===== src/rtl/vec_mem_arbiter.sv =====
// Sequences CPU vector/scalar accesses and host single-word accesses onto one
// single-ported synchronous scratchpad. Optional counters: VEC_MEM_ARB_PERF_EN.
module vec_mem_arbiter #(
  parameter int unsigned ADDR_W        = 13,
  parameter int unsigned DATA_W        = 32,
  parameter int unsigned LANES         = 16,
  parameter int unsigned HOST_MAX_WAIT = 8
) (
  input  logic                            clk,
  input  logic                            rst,
  input  logic                            cpu_req,
  input  logic                            cpu_we,
  input  logic                            cpu_vs,
  input  logic [ADDR_W-1:0]               cpu_addr,
  input  logic [LANES-1:0][DATA_W-1:0]    cpu_wdata,
  output logic [LANES-1:0][DATA_W-1:0]    cpu_rdata,
  output logic                            cpu_stall,
  output logic                            cpu_done,
  input  logic                            host_req,
  input  logic                            host_we,
  input  logic [ADDR_W-1:0]               host_addr,
  input  logic [DATA_W-1:0]               host_wdata,
  output logic                            host_gnt,
  output logic [DATA_W-1:0]               host_rdata,
  output logic                            host_rvalid,
  output logic                            mem_en,
  output logic                            mem_we,
  output logic [ADDR_W-1:0]               mem_addr,
  output logic [DATA_W-1:0]               mem_wdata,
  input  logic [DATA_W-1:0]               mem_rdata
`ifdef VEC_MEM_ARB_PERF_EN
  ,
  output logic [31:0]                     perf_stall_cyc,
  output logic [15:0]                     perf_host_gnt
`endif
);

  localparam int unsigned BEAT_W = (LANES > 1) ? $clog2(LANES) : 1;
  localparam int unsigned WAIT_W = $clog2(HOST_MAX_WAIT + 1);
  localparam logic [WAIT_W-1:0] WAIT_MAX  = WAIT_W'(HOST_MAX_WAIT);
  localparam logic [BEAT_W-1:0] LAST_LANE = BEAT_W'(LANES - 1);

  typedef enum logic [2:0] {
    IDLE,
    CPU_BEAT,
    CPU_WAIT,
    CPU_DONE,
    HOST_ACC,
    HOST_RD
  } state_t;

  state_t                         state, state_n;
  logic [BEAT_W-1:0]              beat;
  logic [BEAT_W-1:0]              lane;
  logic                           lat_we;
  logic                           lat_vs;
  logic [ADDR_W-1:0]              lat_addr;
  logic [LANES-1:0][DATA_W-1:0]   lat_wdata;
  logic                           cap_pend;
  logic                           cap_scalar;
  logic [BEAT_W-1:0]              cap_lane;
  logic [DATA_W-1:0]              host_rdata_q;
  logic [WAIT_W-1:0]              wait_cnt;
  logic                           host_win;
  logic                           cpu_win;

  // Beat k drives element k, which lives in lane LANES-1-k.
  assign lane      = LAST_LANE - beat;
  assign host_win  = host_req && (!cpu_req || (wait_cnt >= WAIT_MAX));
  assign cpu_win   = !host_win && cpu_req;
  assign cpu_stall = cpu_req && (state != CPU_DONE);
  // RAM data arrives in HOST_RD itself, so forward it while rvalid is high.
  assign host_rdata = (state == HOST_RD) ? mem_rdata : host_rdata_q;

  always_comb begin
    state_n     = state;
    mem_en      = 1'b0;
    mem_we      = 1'b0;
    mem_addr    = '0;
    mem_wdata   = '0;
    cpu_done    = 1'b0;
    host_gnt    = 1'b0;
    host_rvalid = 1'b0;
    case (state)
      IDLE: begin
        if (host_win)     state_n = HOST_ACC;
        else if (cpu_win) state_n = CPU_BEAT;
      end
      CPU_BEAT: begin
        mem_en    = 1'b1;
        mem_we    = lat_we;
        mem_addr  = lat_addr + ADDR_W'(beat);
        mem_wdata = lat_wdata[lane];
        if (beat == (lat_vs ? LAST_LANE : '0)) state_n = CPU_WAIT;
      end
      CPU_WAIT: state_n = CPU_DONE;
      CPU_DONE: begin
        cpu_done = 1'b1;
        state_n  = IDLE;
      end
      HOST_ACC: begin
        host_gnt  = 1'b1;
        mem_en    = 1'b1;
        mem_we    = host_we;
        mem_addr  = host_addr;
        mem_wdata = host_wdata;
        state_n   = host_we ? IDLE : HOST_RD;
      end
      HOST_RD: begin
        host_rvalid = 1'b1;
        state_n     = IDLE;
      end
      default: state_n = IDLE;
    endcase
  end

  always_ff @(posedge clk) begin
    if (!rst) begin
      state        <= IDLE;
      beat         <= '0;
      lat_we       <= 1'b0;
      lat_vs       <= 1'b0;
      lat_addr     <= '0;
      lat_wdata    <= '0;
      cap_pend     <= 1'b0;
      cap_scalar   <= 1'b0;
      cap_lane     <= '0;
      cpu_rdata    <= '0;
      host_rdata_q <= '0;
      wait_cnt     <= '0;
    end else begin
      state <= state_n;

      if (state == IDLE && cpu_win) begin
        lat_we    <= cpu_we;
        lat_vs    <= cpu_vs;
        lat_addr  <= cpu_addr;
        lat_wdata <= cpu_wdata;
        beat      <= '0;
      end else if (state == CPU_BEAT) begin
        beat <= beat + 1'b1;
      end

      cap_pend   <= (state == CPU_BEAT) && !lat_we;
      cap_scalar <= !lat_vs;
      cap_lane   <= lane;
      if (cap_pend) begin
        if (cap_scalar) begin
          cpu_rdata            <= '0;
          cpu_rdata[LANES-1]   <= mem_rdata;
        end else begin
          cpu_rdata[cap_lane]  <= mem_rdata;
        end
      end

      if (state == HOST_RD) host_rdata_q <= mem_rdata;

      if (state == HOST_ACC)
        wait_cnt <= '0;
      else if (host_req && (wait_cnt < WAIT_MAX))
        wait_cnt <= wait_cnt + 1'b1;
    end
  end

`ifdef VEC_MEM_ARB_PERF_EN
  always_ff @(posedge clk) begin
    if (!rst) begin
      perf_stall_cyc <= '0;
      perf_host_gnt  <= '0;
    end else begin
      if (cpu_stall) perf_stall_cyc <= perf_stall_cyc + 1'b1;
      if (host_gnt)  perf_host_gnt  <= perf_host_gnt + 1'b1;
    end
  end
`endif

endmodule


===== config.mk =====
export PLATFORM = ihp-sg13g2
export DESIGN_NAME = vec_mem_arbiter
export DESIGN_NICKNAME = d
export VERILOG_FILES = /design/src/rtl/vec_mem_arbiter.sv
export SDC_FILE = /design/constraint.sdc
export NUM_CORES = 2
export LEC_CHECK = 0
export BUFFER_PORTS_ARGS = -buffer_cell sg13g2_buf_2
export CAP_MARGIN = 20
export CELL_PAD_IN_SITES_DETAIL_PLACEMENT = 1
export CELL_PAD_IN_SITES_GLOBAL_PLACEMENT = 1
export CORE_UTILIZATION = 46
export DETAILED_ROUTE_END_ITERATION = 7
export PLACE_DENSITY_LB_ADDON = 0.1
export SYNTH_ARGS = -nofsm -noshare
export SYNTH_HDL_FRONTEND = slang
export SYNTH_SLANG_ARGS = --single-unit
export TNS_END_PERCENT = 5

===== constraint.sdc =====
create_clock -name clk -period 1.2 [get_ports clk]
set_input_delay 0 -clock clk [delete_from_list [all_inputs] [get_ports clk]]
set_output_delay 0 -clock clk [all_outputs]
set_load 0.005 [all_outputs]

# Yosys cells after proc, flatten, opt, wreduce, memory -nomap -nowiden
# Cells that the tools add are included.
dict set report word_totals {
  wordCells 98
  reg_bits 1088
}
dict set report classes {
  mux 20
  reduce_logical 17
  magnitude_cmp 5
  bitwise 1
  eq_ne 9
  add_sub_neg 4
}
# cell count
set ops {}
lappend ops {{512-bit bitwise mux} 1}
lappend ops {{512-bit 2-to-1 mux} 1}
lappend ops {{32-bit binary-select mux with 4-bit select} 1}
lappend ops {{32-bit demux with 4-bit select} 1}
lappend ops {{32-bit 2-to-1 mux} 3}
lappend ops {{32-bit one-hot mux with 2 select lines} 1}
lappend ops {{13-bit one-hot mux with 2 select lines} 1}
lappend ops {{13-bit by 4-bit adder with 13-bit output} 1}
lappend ops {{3-bit 2-to-1 mux} 4}
lappend ops {{3-bit one-hot mux with 4 select lines} 1}
lappend ops {{4-bit by 5-bit less-than comparator with 1-bit output, second input constant} 2}
lappend ops {{4-bit by 1-bit adder with 4-bit output, second input constant} 2}
lappend ops {{1-bit logical AND} 7}
lappend ops {{3-bit by 2-bit equality test with 1-bit output, second input constant} 2}
lappend ops {{3-bit equality test, second input constant} 2}
lappend ops {{2-bit OR reduction} 3}
lappend ops {{4-bit equality test} 1}
lappend ops {{4-bit by 1-bit >= comparator with 1-bit output, second input constant} 1}
lappend ops {{4-bit >= comparator, second input constant} 1}
lappend ops {{1-bit logical NOT} 4}
lappend ops {{4-bit less-than comparator, second input constant} 1}
lappend ops {{1-bit 2-to-1 mux} 4}
lappend ops {{4-bit 2-to-1 mux} 1}
lappend ops {{4-bit subtractor, first input constant} 1}
lappend ops {{9 further kinds} 9}

# Depth between registers and ports, before layout
dict set report depth {
  word_depth 8
  mapped_depth 9
  ltp_nobuf 5
}

# Worst setup path after synthesis
# No wires, ideal clock.
dict set report synth_path {
  path_kind {flip-flop to output port}
  startpoint {register beat[0]}
  endpoint {output mem_wdata[0]}
  t_required_ns 1.200
  path_slack_ns 0.133
  stages_incl_launch_ff 8
  t_arrival_ns 1.067
  cell_sequence {dfrbpq_1 -> buf_8 -> buf_2 -> buf_4 -> mux4_1 -> mux4_1 -> a22oi_1 -> inv_1}
}
dict set report synth_via {
  elab_chain_cells 4
}
# item line_no
set synth_rtl {}
lappend synth_rtl {{start, declared} 53} ;# logic [BEAT_W-1:0] beat;
lappend synth_rtl {{start signal, assigned} 141} ;# beat <= beat + 1'b1;
lappend synth_rtl {{4-bit subtractor} 68} ;# assign lane = LAST_LANE - beat;
lappend synth_rtl {{32-bit binary-select mux with 4-bit select} 93} ;# mem_wdata = lat_wdata[lane];
lappend synth_rtl {{32-bit 2-to-1 mux (implied by the code)} 93}
lappend synth_rtl {{32-bit one-hot mux with 2 select lines} 84} ;# case (state)
lappend synth_rtl {{end, declared} 29} ;# output logic [DATA_W-1:0] mem_wdata,
# Every way passes these cells. The select of a mux whose other input is x is not followed.

# Worst setup path in the final report
dict set report layout_path {
  startpoint {register beat[0]}
  endpoint {output mem_wdata[18]}
}
# The elaborated chain is that of the path after synthesis.

==> metrics.txt <==
Critical Path Sink Type=primary output; Metal2 WL=174000 um; VDD IR max=0.0187 V; Slew HR=89.2%; pin count of the biggest net entering global routing=17; post-synthesis compound-gate area fraction=6.48%; RR Endpoint=lat_wdata[174]; Seq/Total Area, Yosys=57.4%; Critical Path End=mem_wdata[18]; final WL=331000 um; r2r startpoint=state[0]; critical path type=flop to primary output; Top FF cell, synth=dfrbpq_1; Slew @ Worst Pin=270 ps; Avg WL per Cell=43.9 um; IO Count=1204; mux share of post-synthesis cell area=18.1%; setup tns final=-30580 ps; failing checks=max-fanout violations, negative setup slack; Layout Skew=21.5 ps; Yosys reg bits=1088; pre-CTS worst setup slack=-214 ps; post-route setup slack=-559 ps; Starting Density=46.4%; DR vias=46500; XOR/XNOR Fraction of Synth Area=0.266%; DR vias/cell=6.17; number of global-route vias before repair=46700; Metal3 WL=135000 um; WP depth=8; clk sinks=1088; syn_area_per_cell=22.3 um2; Post-DP HPWL=227000 um; Syn Std Cell Area=93000 um2; GPL Wtd Cong=0.610; clock insertion delay at the later pin of the skew report=430 ps; Mapped Cells=4161; post-synthesis simple-gate area fraction=11.1%; CP top delay family=multiplexers; H-tree depth=5; post-place instance area=116000 um2; WHS=211 ps; Fmax=0.568 GHz; max-slew violation count=0; max-fanout violation count=1; Iteration-0 DRC Markers=3857; chip width=485 um; WP data arrival=1760 ps; RSZ-0062 raised after global routing=yes; Critical Path RT=1200 ps; first-pass GRT wire length=442000 um; post-synth top area share=57.4%; nets=8146; status=finished with violations; Pleak=4470 nW; final hold violation count=0; largest cells by area after synthesis=dfrbpq_1 (57%), mux2_1 (12%), mux4_1 (6.4%); final setup vio count=212; Hold Crit Class=input pin to primary output; DR pass1 iterations=5; PwrDens=757 nW/um2; Tcrit/Tclk final=147%; Die Y=485 um; # Taps=0; Remaining DRCs=0; largest family of logic cells by synthesized area=multiplexers; dominant cell type by area after synthesis=dfrbpq_1; clock transition at the registers of the reported paths=30 ps; share of cells above drive strength 1=26.0%; MaxCap Viol Count=0; CP Max Fanout=7; total gr overflow=0; Metal4 WL=21500 um; All-Layer GR Usage=17.0%; CP bufs+invs=4; yosys warns=1; CP cell instances=buf_16, buf_16, buf_2, mux4_1, mux2_2, a22oi_1, nand2_1, buf_2; # fillers=11400; Max stage delay cell, worst path=mux4_1; cells on worst reg2reg path=8; Max stage delay on crit path=260 ps; Unique masters post-synth=39; Root Buffer=buf_16; die area=235000 um2; row cnt=118; r2r setup slk=-90 ps; Num CTS Buffers=185; post-route cell area=136000 um2; CTS tree=built; area delta synth->final=46.4%; clk buf depth=4; crit path launch type=flop; Core ar.=200000 um2; initial antenna violation count=20; Final min period=1760 ps; port bufs=1203; Routed Antenna Nets=0; Setup crit start=beat[0]
metal layers:
layer   track usage (%)  vias up  share of wire (%)
Metal5           0.0389        -               0.20
Metal4             1.69       60                6.5
Metal3             25.1     1985                 41
Metal2             43.0    23100                 52
Metal1                -    21400                  -
flip-flops by register name, summed over array words and instances (netlist names):
name and flops:
lat_we 1, state 3, lat_vs 1, cap_pend 1, host_rdata_q 32, lat_addr 13
cap_lane 4, wait_cnt 4, lat_wdata 512, beat 4, cpu_rdata 512, cap_scalar 1
layout by cell type (no fill, tap or decap), types with 5 or more instances in the layout:
master,n
tiehi,1088
and2_2,19
nand2_1,22
buf_4,102
nor3_1,7
dfrbpq_1,1078
antennanp,5
inv_1,42
xnor2_1,12
buf_16,260
mux2_2,5
dfrbpq_2,10
nor2_2,5
nor4_1,5
buf_8,173
and2_1,610
xor2_1,5
nor2_1,511
nor3_2,7
dlygate4sd3_1,563
nand3_1,12
mux4_1,156
a22oi_1,519
buf_2,1362
mux2_1,595
o21ai_1,30
buf_1,300
cells in the mapped netlist (2+ instances only):
library cell,instances
nand2_1,23
buf_2,126
nor3_2,4
nand4_1,4
xnor2_1,12
a221oi_1,2
o21ai_1,30
nor3_1,10
mux4_1,156
and2_1,629
buf_4,113
nand2_2,2
buf_8,95
dfrbpq_1,1088
inv_2,2
a22oi_1,519
nand2b_2,4
a21o_1,2
nor2b_1,6
xor2_1,5
or4_1,3
mux2_1,600
a21oi_1,6
nand3_1,12
nor4_1,6
nor2_1,514
nor2_2,2
inv_1,42
nand2b_1,4
buf_1,131
cells by family (layout without fill, tap and decap cells):
| kind of cell | count (synthesis) | in the layout |
|---|---|---|
| other | 1 | 1093 |
| AOI/OAI and AO/OA | 560 | 560 |
| muxes | 756 | 756 |
| buffers and inverters | 509 | 2804 |
| xor gates and xnor gates | 17 | 17 |
| DFF | 1088 | 1088 |
| and+or+nand+nor | 1230 | 1230 |
stage by stage:
stage	std cells	utilization [%]	power, mW
floorplan	5248	-	60.8
global placement	6756	57.9	64.3
detailed placement	6760	57.9	64.5
CTS	7527	67.4	101
global route	7546	68.0	105
finish	7548	68.0	103
worst min path at each step:
| stage | start | endpoint | slack, ps | cells past startpoint |
|---|---|---|---|---|
| final | host_addr[6] | mem_addr[6] | 210 | 4 |
| after global routing | cpu_wdata[309] | lat_wdata[309] | 90 | 4 |
| after CTS | cpu_wdata[309] | lat_wdata[309] | 70 | 4 |
| after detailed placement | host_wdata[30] | mem_wdata[30] | 210 | 4 |
| after global placement | host_wdata[9] | mem_wdata[9] | 200 | 4 |
| after floorplan | host_addr[11] | mem_addr[11] | 70 | 2 |
timing repair:
item                                    CTS  global route
gates resized for setup                 122           146
setup buffers                            11            18
pin swaps                                18            42
hold buffers                            563             0
endpoints found under the setup margin  451           843
hold endpoints to repair                948             0
tightest hold or removal path, stage by stage:
cell	delay [ps]
buf_2	50
nand2_1	40
nand3_1	40
buf_2	80
final cells by class:
| type | count | area, um2 | share of cell area [%] |
|---|---|---|---|
| diodes | 5 | 27.2 | 0.0200 |
| clock buffers | 193 | 8750 | 6.43 |
| inverters | 44 | 243 | 0.179 |
| multi-input cells | 2563 | 33500 | 24.6 |
| flip-flops and latches | 1088 | 53300 | 39.2 |
| tie cells | 1088 | 7900 | 5.80 |
| repair buffers | 2567 | 32300 | 23.8 |
report_power, final:
part / internal, mW / switching [mW] / total, mW
registers: 51.7 / 1.06 / 52.8
clock network: 23.4 / 12.2 / 35.6
logic: 8.65 / 5.94 / 14.6
No activity file was read; power rests on OpenSTA's default activity.
